===== src/rtl/sprite_scan_arbiter_pkg.sv =====
// Shared definitions for the sprite scan arbiter: sprite word layout, defaults
// and the lookup FSM state encoding.
package sprite_scan_arbiter_pkg;

    localparam int EN_BIT  = 31;
    localparam int X_MSB   = 26;
    localparam int X_LSB   = 18;
    localparam int Y_MSB   = 17;
    localparam int Y_LSB   = 9;
    localparam int OFF_MSB = 8;
    localparam int OFF_LSB = 0;

    localparam logic [31:0] BG_CODE     = 32'h0000_0001;
    localparam int          SPRITE_SIZE = 20;

    typedef enum logic [1:0] {
        IDLE = 2'b00,
        SCAN = 2'b01,
        DONE = 2'b10
    } state_e;

endpackage


===== src/rtl/sprite_hit_check.sv =====
// Combinational test of whether one sprite word covers a pixel coordinate.
// Shared between the lookup scan and the collision logic.
module sprite_hit_check #(
    parameter int SPRITE_SIZE = sprite_scan_arbiter_pkg::SPRITE_SIZE
) (
    input  logic [31:0] sprite_i,
    input  logic [17:0] coord_i,
    output logic        hit_o
);
    import sprite_scan_arbiter_pkg::*;

    logic [9:0] xLo;
    logic [9:0] yLo;
    logic [9:0] xHi;
    logic [9:0] yHi;
    logic [9:0] px;
    logic [9:0] py;
    logic       unusedBits;

    // Bounds are widened to 10 bits so an origin near 511 cannot wrap to 0.
    assign xLo = {1'b0, sprite_i[X_MSB:X_LSB]};
    assign yLo = {1'b0, sprite_i[Y_MSB:Y_LSB]};
    assign xHi = xLo + 10'(SPRITE_SIZE);
    assign yHi = yLo + 10'(SPRITE_SIZE);
    assign px  = {1'b0, coord_i[17:9]};
    assign py  = {1'b0, coord_i[8:0]};

    assign hit_o = sprite_i[EN_BIT]
                 && (px >= xLo) && (px < xHi)
                 && (py >= yLo) && (py < yHi);

    assign unusedBits = ^{sprite_i[30:27], sprite_i[OFF_MSB:OFF_LSB]};

endmodule


===== src/rtl/sprite_scan_arbiter.sv =====
// Sprite register bank with a priority-ordered lookup scan; CPU writes are
// only serviced while the scan FSM is idle.
module sprite_scan_arbiter #(
    parameter int          NUM_SPRITES = 32,
    parameter int          SPRITE_SIZE = sprite_scan_arbiter_pkg::SPRITE_SIZE,
    parameter logic [31:0] BG_CODE     = sprite_scan_arbiter_pkg::BG_CODE
) (
    input  logic        clk,
    input  logic        reset,
    input  logic        wr_en,
    input  logic [4:0]  wr_addr,
    input  logic [31:0] wr_data,
    output logic        wr_ack,
    input  logic        lookup_req,
    input  logic [17:0] check_value,
    output logic        lookup_ready,
    output logic [31:0] data_reg,
    output logic        data_valid
);
    import sprite_scan_arbiter_pkg::*;

    localparam logic [4:0] LAST_IDX = 5'(NUM_SPRITES - 1);

    logic [31:0] bank_q [NUM_SPRITES];
    state_e      state_q, state_d;
    logic [4:0]  idx_q, idx_d;
    logic [17:0] coord_q, coord_d;
    logic [31:0] data_q, data_d;
    logic        valid_q, valid_d;
    logic        bankWrEn;
    logic [31:0] scanWord;
    logic        scanHit;

    assign lookup_ready = (state_q == IDLE);
    assign wr_ack       = wr_en && (state_q == IDLE);
    assign bankWrEn     = wr_ack && ({1'b0, wr_addr} < 6'(NUM_SPRITES));
    assign scanWord     = bank_q[idx_q];
    assign data_reg     = data_q;
    assign data_valid   = valid_q;

    // Out-of-range writes are still acked so the CPU never stalls on them.
    always_ff @(posedge clk) begin
        if (reset) begin
            for (int i = 0; i < NUM_SPRITES; i++) begin
                bank_q[i] <= '0;
            end
        end else if (bankWrEn) begin
            bank_q[wr_addr] <= wr_data;
        end
    end

    sprite_hit_check #(
        .SPRITE_SIZE(SPRITE_SIZE)
    ) u_hit (
        .sprite_i(scanWord),
        .coord_i (coord_q),
        .hit_o   (scanHit)
    );

    always_ff @(posedge clk) begin
        if (reset) begin
            state_q <= IDLE;
            idx_q   <= '0;
            coord_q <= '0;
            data_q  <= '0;
            valid_q <= 1'b0;
        end else begin
            state_q <= state_d;
            idx_q   <= idx_d;
            coord_q <= coord_d;
            data_q  <= data_d;
            valid_q <= valid_d;
        end
    end

    // One sprite per SCAN cycle, lowest index first, so the first hit wins.
    always_comb begin
        state_d = state_q;
        idx_d   = idx_q;
        coord_d = coord_q;
        data_d  = data_q;
        valid_d = 1'b0;
        case (state_q)
            IDLE: begin
                if (lookup_req) begin
                    coord_d = check_value;
                    idx_d   = '0;
                    state_d = SCAN;
                end
            end
            SCAN: begin
                if (scanHit) begin
                    data_d  = scanWord;
                    valid_d = 1'b1;
                    state_d = DONE;
                end else if (idx_q == LAST_IDX) begin
                    data_d  = BG_CODE;
                    valid_d = 1'b1;
                    state_d = DONE;
                end else begin
                    idx_d = idx_q + 5'd1;
                end
            end
            DONE: begin
                state_d = IDLE;
            end
            default: begin
                state_d = IDLE;
            end
        endcase
    end

endmodule


===== config.mk =====
export PLATFORM = ihp-sg13g2
export DESIGN_NAME = sprite_scan_arbiter
export DESIGN_NICKNAME = d
export VERILOG_FILES = /design/src/rtl/sprite_scan_arbiter_pkg.sv /design/src/rtl/sprite_hit_check.sv /design/src/rtl/sprite_scan_arbiter.sv
export SDC_FILE = /design/constraint.sdc
export NUM_CORES = 1
export LEC_CHECK = 0
export ABC_CLOCK_PERIOD_IN_PS = 2600
export BUFFER_PORTS_ARGS = -buffer_cell sg13g2_buf_2
export CAP_MARGIN = 25
export CORE_UTILIZATION = 45
export CTS_CLUSTER_DIAMETER = 50
export DETAILED_ROUTE_END_ITERATION = 12
export PLACE_DENSITY = 0.69
export SYNTH_ARGS = -nofsm -noshare
export SYNTH_HDL_FRONTEND = slang
export SYNTH_SLANG_ARGS = --single-unit
export TNS_END_PERCENT = 30

===== constraint.sdc =====
create_clock -name clk -period 2.6 [get_ports clk]
set_input_delay 0.52 -clock clk [delete_from_list [all_inputs] [get_ports clk]]
set_output_delay 0.52 -clock clk [all_outputs]
set_load 0.03 [all_outputs]

After elaboration in Yosys (flattened, before gate mapping). Memories as Yosys holds them, arrays and structs flattened. A register that Yosys moved wholly into a read port is not among the register bits. Cells that the tools add are included. W data, S select, Z words.

Memories: 1. Logic and storage cells: 56. Register bits after elaboration: 58. Input bits: 59. Output and inout bits: 35. RAM bits: 1024.

Reduce and logical (&&, ||, !) cells: 14. Magnitude comparators: 4. Add/subtract/negate cells: 3. Equal/unequal tests: 6. Multiplexer cells: 22. Bitwise gates (word level): 1.

Memories: bank_q (words 32, bits a word 32, read ports 1, clocked after memory_dff 1, wr ports 32, line sprite_scan_arbiter.sv:24) `logic [31:0] bank_q [NUM_SPRITES];`.

Operators by type and width (count): $mux W32 (3); $reduce_or A32 Y1 (1); $mux W5 (6); $add A9 B5 Y10 const B (2); $lt A9 B10 Y1 (2); $ge A9 B9 Y1 (2); $pmux W5 S2 (1); $mux W1 (8); $mux W2 (3); $ne A2 B2 Y1 const B (3); $reduce_and A2 Y1 (3); $add A5 B1 Y5 const B (1); $eq A5 B5 Y1 const B (1); $logic_and A1 B1 Y1 (5); $pmux W2 S2 (1); $reduce_and A4 Y1 (1); $reduce_bool A2 Y1 (2); $ne A3 B3 Y1 const B (1); $eq A2 B1 Y1 const B (1); $logic_not A2 Y1 (1); $reduce_or A2 Y1 (1); $not A1 Y1 (1).

Depth between registers and ports, before layout. Gate-level depths: netlist of the first run.

Word-level depth: 9. Depth in mapped cells: 22. Depth with buffers taken out: 12.

By module. Synthesis of the first run repeated with hierarchy kept, for this count alone.

Cell total of the unflattened synthesis: 6068. Area total of the unflattened synthesis: 104664.0 um2.

Modules (own cells, without submodules): sprite_scan_arbiter (cells each 5932, area each 103388.7 um2, sequential area each 53250.8 um2, instances 1); sprite_hit_check (cells each 136, area each 1275.3 um2, sequential area each 0.0 um2, instances 1).

Worst setup path after synthesis of the first run. Ideal clock, no wire load.

Path kind: flip-flop to flip-flop. Start point: reg with a tool-made name. End point: reg data_q[2], in the netlist data_reg[2]. Clock period less this slack: 2.425 ns. Data required time: 2.481 ns. Slack: 0.175 ns. Stages on the path, launching flop included: 21. Path buffers: 9. Setup time: 0.119 ns. Arrival time: 2.306 ns. Cells stage by stage: dfrbpq_1 > buf_16 > buf_16 > buf_16 > buf_8 > mux4_1 > mux4_1 > a221oi_1 > buf_1 > buf_8 > nor3_1 > o21ai_1 > o21ai_1 > a221oi_1 > and2_1 > and4_1 > buf_8 > nand2_2 > buf_8 > buf_16 > mux2_1.

RTL lines: end signal, assigned (line sprite_scan_arbiter.sv:71) `data_q <= data_d;`; end, declared (line sprite_scan_arbiter.sv:28) `logic [31:0] data_q, data_d;`.

==> impl_results.md, run 1 <==
- Status: complete, but fails checks
- Failing checks: fanout limit, setup timing
- Critical Path RT: 2.90 ns
- Max FFs per register: 1024
- Avg Synthesized Cell Area: 17.2 um^2
- DRT antenna net count: 0
- Pins Over Slew Limit: 0
- Via/cell ratio: 5.91
- WHS Endpoint: coord_q[2]$_SDFFE_PP0P_
- Clk sinks: 1087
- Wirelength per Cell: 30.2 um
- Endpoint class of the critical path: flop
- CP Launch Type: flop
- Vias in the first global route: 45700
- Final Critical Period: 2.78 ns
- Tap Cells: 0
- Synth top area share: 0.523
- Initial Utilization: 0.453
- Die height: 511 um
- Non-filler cells, final: 7794
- Hold depth: 3
- Critical path arrival: 3.08 ns
- Root Driver: buf_16
- Routed WL: 235000 um
- # hold bufs at CTS: 0
- Final clock skew: 0.0124 ns
- Hold Slack: 0.268 ns
- Final GP Congestion: 0.492
- DIE AREA: 261000 um^2
- Fin worst setup slack: -0.185 ns
- Max-fanout violation count: 1
- Synth area leaders: dfrbpq_1 52%, nand2_1 15%, o21ai_1 9.7%
- Initial drt markers: 2659
- Sequential element share of the synthesized area: 0.523
- CTS tree: done
- First-pass GRT wire length: 348000 um
- Synth Register Bits: 1087
- Max VDD drop: 25.0 mV
- Reg clk slew, reported paths: 0.02 ns
- Vias after detailed routing: 46000
- Synth cell count leaders: 2124 x nand2_1, 1087 x dfrbpq_1, 1086 x o21ai_1
- Core ar.: 225000 um^2
- HP Start: check_value[2]
- Pin count of the biggest net entering global routing: 17
- Dominant cell type by area after synthesis: dfrbpq_1
- Pwr Total: 42.9 mW
- Synth warn: 1
- Count leader, synth: nand2_1
- Final Cycle Share: 1.07
- Dominant synthesized flop cell: dfrbpq_1
- Area Overhead vs Synth: 22.9%
- Worst Tran Pin Value: 0.615 ns
- DRT Pass-1 Iters: 5
- Critical path class: reg -> reg
- GR Overflow Total: 0
- DP Worst Slack: -0.419 ns
- Layout Nets: 7763
- Post-Synthesis Cells: 5909
- Share of layout cells above drive strength 1: 0.0876
- Post-synth cell types: 40
- Core Rows: 125
- Reg2Reg Capture Point: data_reg[2]$_SDFFE_PP0P_
- Slew Limit Headroom: 0.755
- Final Hold Fails: 0
- Placed cells: 7461
- Skew-Pair Late Insertion Delay: 0.42 ns
- Max H-tree Level: 5
- P_leak: 6980 nW
- DIE WIDTH: 511 um
- Max-cap violations: 0
- Hold Crit Class: in -> reg
- F_max: 0.359 GHz
- Reg2reg path depth: 20
- Post-DP HPWL: 181000 um
- GRT Overall Usage: 0.114
- Total CTS buffers: 211
- RSZ-0062 raised after global routing: true
- Finish-stage setup viols: 45
- Reg-to-reg slack, setup: -0.18 ns
- Power per cell area: 343 nW/um^2
- Final setup TNS: -6.68 ns
- Drc violations: 0
- CP Max Fanout: 8
- Clock Tree Buf Depth: 4
- Port Buffer Count: 93
- Mapped Area: 102000 um^2
- Io pins: 94
- Antenna violations before repair: 3
[what timing repair did]
item / CTS / global route
pin swaps: 18 / 10
setup buffers: 19 / 11
endpoints found under the hold margin: 0 / 0
gates resized for setup: 48 / 12
endpoints found under the setup margin: 45 / 48
cloned: 0 / 0
[layer usage]
metal,part of all wire,track usage,wire (um)
Metal5,0.00056,0,132
Metal4,0.043,0.00372,10100
Metal3,0.45,0.187,105000
Metal2,0.51,0.272,120000
[power by group]
part	internal, mW	switching [mW]
sequential	22.8	0.0523
clock	12.8	5.81
combinational	0.507	0.899
total	36.1	6.77
[logic make-up after synthesis]
logic type | after synthesis | share of synthesized area
and+or+nand+nor | 2529 | 0.189
DFF | 1087 | 0.523
muxes | 369 | 0.113
AOI/OAI and AO/OA | 1220 | 0.111
other | 1 | 0.0000713
buffers and inverters | 699 | 0.0633
xor gates and xnor gates | 4 | 0.000570
[cell usage in the layout, fill, tap and decap left out, types with 15 or more instances in the layout]
cell type,n
nand2_1,2123
tiehi,1087
o21ai_1,1086
dfrbpq_1,1082
buf_1,780
mux4_1,243
buf_2,237
buf_16,226
mux2_1,125
nor2_1,112
buf_8,103
inv_1,81
a21oi_1,71
nor2b_1,57
nor3_1,52
buf_4,40
and2_1,31
a22oi_1,31
nand3_1,28
nand2b_1,28
inv_2,20
or2_1,18
a221oi_1,15
[critical path: stages, from the launching register on]
cell      delay [ns]
dfrbpq_2        0.20
buf_8           0.10
buf_1           0.10
buf_2           0.14
nor2b_1         0.07
buf_2           0.14
o21ai_1         0.09
nor4_1          0.07
buf_2           0.10
nor4_2          0.26
buf_8           0.14
a21oi_2         0.05
a221oi_1        0.16
o21ai_1         0.16
a221oi_1        0.12
and2_2          0.15
and4_1          0.20
nand2_2         0.08
buf_8           0.11
buf_16          0.08
mux2_1          0.13
[worst max-delay path by stage]
stage          start                       end  slack, ns  cells after the start
3_3_place_gp    flop                      flop      -0.41                     18
2_1_floorplan   flop  data_reg[2]$_SDFFE_PP0P_       0.18                     20
3_5_place_dp    flop  data_reg[1]$_SDFFE_PP0P_      -0.42                     18
6_report        flop  data_reg[2]$_SDFFE_PP0P_      -0.18                     20
4_1_cts         flop  data_reg[1]$_SDFFE_PP0P_      -0.15                     18
5_1_grt         flop     idx_q[2]$_SDFFE_PP0P_      -0.33                     19
[layout make-up]
cell class              count  area, um^2
clock inverters            65         435
fillers                 11900       99500
repair buffers           1149       10800
tie cells                1087        7890
flip-flops and latches   1087       53300
multi-input cells        4122       42100
diodes                      1        5.44
inverters                  46         259
clock buffers             237       10300
[through the flow]
stage          instance area (um^2)  utilization
5_1_grt                      125000        0.557
4_1_cts                      125000        0.556
3_3_place_gp                 114000        0.506
3_5_place_dp                 114000        0.506
2_1_floorplan                110000            -
6_report                     125000        0.557
Note: power is estimated with default switching activity, not from simulation.
==> run 2: changes to the inputs <==
--- a/config.mk
+++ b/config.mk
@@ -8,10 +8,10 @@
 export ABC_CLOCK_PERIOD_IN_PS = 2600
 export BUFFER_PORTS_ARGS = -buffer_cell sg13g2_buf_2
 export CAP_MARGIN = 25
-export CORE_UTILIZATION = 45
+export CORE_UTILIZATION = 35
 export CTS_CLUSTER_DIAMETER = 50
 export DETAILED_ROUTE_END_ITERATION = 12
-export PLACE_DENSITY = 0.69
+export PLACE_DENSITY = 0.57
 export SYNTH_ARGS = -nofsm -noshare
 export SYNTH_HDL_FRONTEND = slang
 export SYNTH_SLANG_ARGS = --single-unit
==> impl_results.md, run 2 (synthesis results as in run 1) <==
- # hold bufs at CTS: 0
- Die height: 574 um
- Port Buffer Count: 93
- Final Critical Period: 2.83 ns
- Total CTS buffers: 230
- Hold Crit Class: in -> reg
- Initial drt markers: 2408
- Worst path max stage delay: 0.28 ns
- Commonest cells after routing, fill and taps aside: 2120 x nand2_1, 1087 x tiehi, 1086 x o21ai_1, 1086 x dfrbpq_1, 831 x buf_1
- DP Worst Slack: -0.576 ns
- Via/cell ratio: 5.74
- Cell breakdown of the critical path: buf_2 > buf_16 > buf_8 > buf_16 > buf_4 > mux4_1 > mux2_1 > a22oi_1 > o21ai_1 > a221oi_1 > o21ai_1 > a221oi_1 > and2_2 > and4_2 > nand2_2 > buf_8 > buf_16 > mux2_1
- Max-cap violations: 0
- Dpl cell area: 115000 um^2
- Pin count of the biggest net entering global routing: 17
- Crit path buffers/inverters: 7
- Switching power: 7.42 mW
- Final clock skew: 0.0177 ns
- Reg2reg path depth: 18
- P_leak: 10800 nW
- Skew-Pair Late Insertion Delay: 0.44 ns
- Clock Tree Buf Depth: 4
- Critical path's slowest cell: a221oi_1
- Post-DP HPWL: 189000 um
- Vias after detailed routing: 45600
- F_max: 0.353 GHz
- Power per cell area: 357 nW/um^2
- Root Driver: buf_16
- Max H-tree Level: 5
- Final Cycle Share: 1.09
- DIE WIDTH: 574 um
- Routed WL: 243000 um
- Switching fraction of total power: 0.161
- Io pins: 94
- Max FFs per register: 1024
- Critical Path RT: 2.92 ns
- Slew Limit Headroom: 0.790
- Cell area after layout: 129000 um^2
- Int Pwr: 38.6 mW
- Critical path arrival: 3.15 ns
- CP Launch Type: flop
- CP Max Fanout: 7
- DRT Pass-1 Iters: 5
- Placed cells: 7557
- Reg clk slew, reported paths: 0.02 ns
- Endpoint class of the critical path: flop
- Core ar.: 289000 um^2
- Max VDD drop: 20.6 mV
- Drc violations: 0
- Core Rows: 142
- Clock power frac: 0.472
- Comb power frac: 0.031
- Worst Tran Pin Value: 0.527 ns
- Layout Nets: 7882
- Status: complete, but fails checks
- DIE AREA: 330000 um^2
- Final GP Congestion: 0.486
- Max-fanout violation count: 1
- First-pass GRT wire length: 355000 um
- Hold Slack: 0.255 ns
- Family with the most delay on the worst path: compound AO/OA/AOI/OAI gates
- WP depth: 18
- GRT Overall Usage: 0.0931
- Share of layout cells above drive strength 1: 0.0997
- Wirelength per Cell: 30.6 um
- Critical path class: reg -> reg
- Finish-stage setup viols: 45
- Non-filler cells, final: 7953
- RSZ-0062 raised after global routing: true
- Final Hold Fails: 0
- CTS tree: done
- Vias in the first global route: 45900
- Clk sinks: 1087
- DRT antenna net count: 0
- Antenna violations before repair: 6
- Failing checks: fanout limit, setup timing
- Pwr Total: 46.0 mW
- GR Overflow Total: 0
- Fin worst setup slack: -0.232 ns
- Most frequent CP cell: buf_16
- Leading cell type in the layout, fill and taps excluded: nand2_1
- Pins Over Slew Limit: 0
- Initial Utilization: 0.352
- Tap Cells: 0
- Hold depth: 3
- Reg power frac: 0.497
- Area Overhead vs Synth: 26.5%
## run 2: cell count changes in the layout (fill, tap and decap cells not counted), moves of 3 or more
cell / change
a21oi_1: +5
dfrbpq_1: +4
buf_2: +5
buf_16: +47
a21oi_2: -5
buf_1: +51
nand2_1: -3
nand2_2: +3
inv_4: +6
dfrbpq_2: -4
buf_4: +7
inv_1: -3
inv_2: +8
buf_8: +38
## run 2: tightest hold or removal path, stage by stage
cell	delay, ns
buf_2	0.06
nand2_1	0.03
a21oi_1	0.05
## run 2: path summary, 6_finish.rpt
kind | from | to | slack, ns
max | flop | data_reg[29]$_SDFFE_PP0P_ | -0.23
min | check_value[8] | coord_q[8]$_SDFFE_PP0P_ | 0.25
min reg2reg | bank_q[12][11]$_SDFFCE_PN0P_ | bank_q[12][11]$_SDFFCE_PN0P_ | 0.29
max reg2reg | flop | data_reg[29]$_SDFFE_PP0P_ | -0.23
## run 2: repair_timing
| item | CTS | global route |
|---|---|---|
| resized for setup | 37 | 15 |
| pin swaps | 23 | 16 |
| setup buffers | 30 | 6 |
| endpoints found under the setup margin | 45 | 47 |
## run 2: through the flow
step / utilization / setup TNS [ns]
floorplan: - / 0
global placement: 0.398 / -22.78
detailed placement: 0.398 / -22.34
CTS: 0.445 / -7.49
global route: 0.445 / -16.26
finish: 0.445 / -8.98
## run 2: area by class of cell
cell class,instances,area (um^2)
tie cells,1087,7890
multi-input cells,4122,42200
inverters,46,259
diodes,1,5.44
repair buffers,1249,12300
clock buffers,285,12300
flip-flops and latches,1087,53300
fillers,17000,160000
clock inverters,76,543
## run 2: power by group through the flow
stage	registers (mW)	clock network, mW	logic (mW)
floorplan	23.0	0	0.986
global placement	23.0	0	1.36
detailed placement	23.0	0	1.37
CTS	22.9	21.8	1.39
global route	22.9	22.5	1.56
finish	22.9	21.7	1.42
## run 2: layer usage
layer / up-vias / GRT usage / routed length (um)
Metal1: 23800 / - / -
Metal2: 20900 / 0.220 / 126000
Metal3: 878 / 0.155 / 110000
Metal4: 18 / 0.00248 / 7280
Metal5: - / 0 / 97
==> run 3: changes to the inputs <==
--- a/config.mk
+++ b/config.mk
@@ -6,12 +6,13 @@
 export NUM_CORES = 1
 export LEC_CHECK = 0
 export ABC_CLOCK_PERIOD_IN_PS = 2600
-export BUFFER_PORTS_ARGS = -buffer_cell sg13g2_buf_2
+export BUFFER_PORTS_ARGS = -buffer_cell sg13g2_buf_4
 export CAP_MARGIN = 25
-export CORE_UTILIZATION = 35
+export CORE_UTILIZATION = 40
+export CTS_BUF_LIST = sg13g2_buf_2
 export CTS_CLUSTER_DIAMETER = 50
 export DETAILED_ROUTE_END_ITERATION = 12
-export PLACE_DENSITY = 0.57
+export PLACE_DENSITY = 0.63
 export SYNTH_ARGS = -nofsm -noshare
 export SYNTH_HDL_FRONTEND = slang
 export SYNTH_SLANG_ARGS = --single-unit
==> impl_results.md, run 3 (synthesis results as in run 1) <==
- Int Pwr: 25.2 mW
- Via/cell ratio: 5.75
- DRT antenna net count: 0
- Die height: 539 um
- Clock power frac: 0.218
- CTS tree: done
- Switching fraction of total power: 0.179
- Leading cell type in the layout, fill and taps excluded: nand2_1
- Reg clk slew, reported paths: 0.10 ns
- Wirelength per Cell: 29.8 um
- Final setup TNS: -4.65 ns
- Vias in the first global route: 46100
- Endpoint class of the critical path: flop
- Final Hold Fails: 0
- Port Buffer Count: 93
- Switching power: 5.48 mW
- Worst Tran Pin Value: 0.578 ns
- Skew-Pair Late Insertion Delay: 0.89 ns
- Reg power frac: 0.732
- Clock Tree Buf Depth: 4
- Final clock skew: 0.0691 ns
- Final Util: 0.472
- Core ar.: 253000 um^2
- Fin worst setup slack: -0.174 ns
- P_leak: 8870 nW
- Cell area after layout: 120000 um^2
- F_max: 0.361 GHz
- Hold Crit Class: in -> reg
- Total CTS buffers: 227
- Max-fanout violation count: 1
- Critical Path RT: 3.35 ns
- Tap Cells: 0
- GR Overflow Total: 0
- Failing checks: fanout limit, setup timing
- Initial Utilization: 0.402
- Root Driver: buf_2
- Pins Over Slew Limit: 0
- Layout Nets: 7867
- DIE WIDTH: 539 um
- Max FFs per register: 1024
- Post-DP HPWL: 183000 um
- Core Rows: 133
- Status: complete, but fails checks
- Clk sinks: 1087
- First-pass GRT wire length: 349000 um
- Slew Limit Headroom: 0.770
- Max-cap violations: 0
- Area Overhead vs Synth: 17.5%
- Finish-stage setup viols: 45
- Initial drt markers: 2448
- Commonest cells after routing, fill and taps aside: 2123 x nand2_1, 1087 x tiehi, 1086 x o21ai_1, 1083 x dfrbpq_1, 801 x buf_1
- CP Max Fanout: 7
- Max VDD drop: 6.21 mV
- Critical path class: reg -> reg
- DRT Pass-1 Iters: 7
- Hold Slack: 0.196 ns
- RSZ-0062 raised after global routing: true
- Pin count of the biggest net entering global routing: 17
- Power per cell area: 257 nW/um^2
- Critical path arrival: 3.52 ns
- Antenna violations before repair: 6
- Io pins: 94
- Pwr Total: 30.7 mW
- Final Critical Period: 2.77 ns
- Routed WL: 237000 um
- Comb power frac: 0.049
- Vias after detailed routing: 45700
- Dpl cell area: 115000 um^2
- Final Cycle Share: 1.07
- Max H-tree Level: 5
- CP Launch Type: flop
- Share of layout cells above drive strength 1: 0.0942
- Final GP Congestion: 0.493
- Drc violations: 0
- DIE AREA: 291000 um^2
- GRT Overall Usage: 0.103
==> run 3: path summary, 6_finish.rpt <==
path | start | end | slack (ns) | depth (start not counted)
worst max-delay path | flop | data_reg[27]$_SDFFE_PP0P_ | -0.17 | 21
worst min-delay path | wr_data[12] | bank_q[12][12]$_SDFFCE_PN0P_ | 0.20 | 4
worst max register to register | flop | data_reg[27]$_SDFFE_PP0P_ | -0.17 | 21
worst min register to register | bank_q[5][16]$_SDFFCE_PN0P_ | bank_q[5][16]$_SDFFCE_PN0P_ | 0.30 | 2
==> run 3: worst max-delay path: stages (launching register included) <==
cell	delay, ns
dfrbpq_2	0.21
buf_8	0.09
buf_16	0.08
buf_16	0.07
buf_4	0.10
mux4_1	0.23
nand3b_1	0.09
and2_1	0.15
a221oi_1	0.18
buf_2	0.14
buf_1	0.10
buf_1	0.10
a21oi_1	0.08
a21oi_1	0.09
nand4_1	0.11
o21ai_1	0.16
and4_1	0.22
nand2_2	0.08
buf_8	0.11
buf_2	0.09
buf_8	0.07
mux2_1	0.12
==> run 3: layout make-up <==
cell class / instances / area (um^2)
fill: 14800 / 134000
clock inverter: 127 / 1070
clock buffer: 241 / 2190
tie: 1087 / 7890
inverter: 46 / 259
multi-input combinational: 4122 / 42100
antenna: 5 / 27.2
timing repair buffer: 1237 / 12700
sequential: 1087 / 53300
==> run 3: metal layers <==
layer,up-vias,global-route usage,share of wire,routed length [um]
Metal5,-,0,0.00050,118
Metal4,19,0.00340,0.038,8950
Metal3,1065,0.172,0.46,108000
Metal2,20900,0.242,0.50,119000
Metal1,23700,-,-,-
==> run 3: power by group through the flow <==
stage          sequential [mW]  combinational (mW)  clock [mW]
6_report                  22.5                1.51        6.70
5_1_grt                   22.4                1.65        7.38
4_1_cts                   22.5                1.46        6.66
3_5_place_dp              23.0                1.38           0
3_3_place_gp              23.0                1.37           0
2_1_floorplan             23.0               0.986           0
==> run 3: repair_timing <==
item                                   in CTS  in global routing
setup buffers                              20                  5
gates resized for setup                    20                 38
endpoints found under the hold margin     540                 19
setup endpoints to repair                  45                 46
hold buffers                               58                  8
pin swaps                                  15                 26
==> run 3: metrics by stage <==
stage	setup slack (ns)	std cells
2_1_floorplan	0.175	6995
3_3_place_gp	-0.291	7488
3_5_place_dp	-0.294	7488
4_1_cts	-0.187	7934
5_1_grt	-0.339	7949
6_report	-0.174	7952
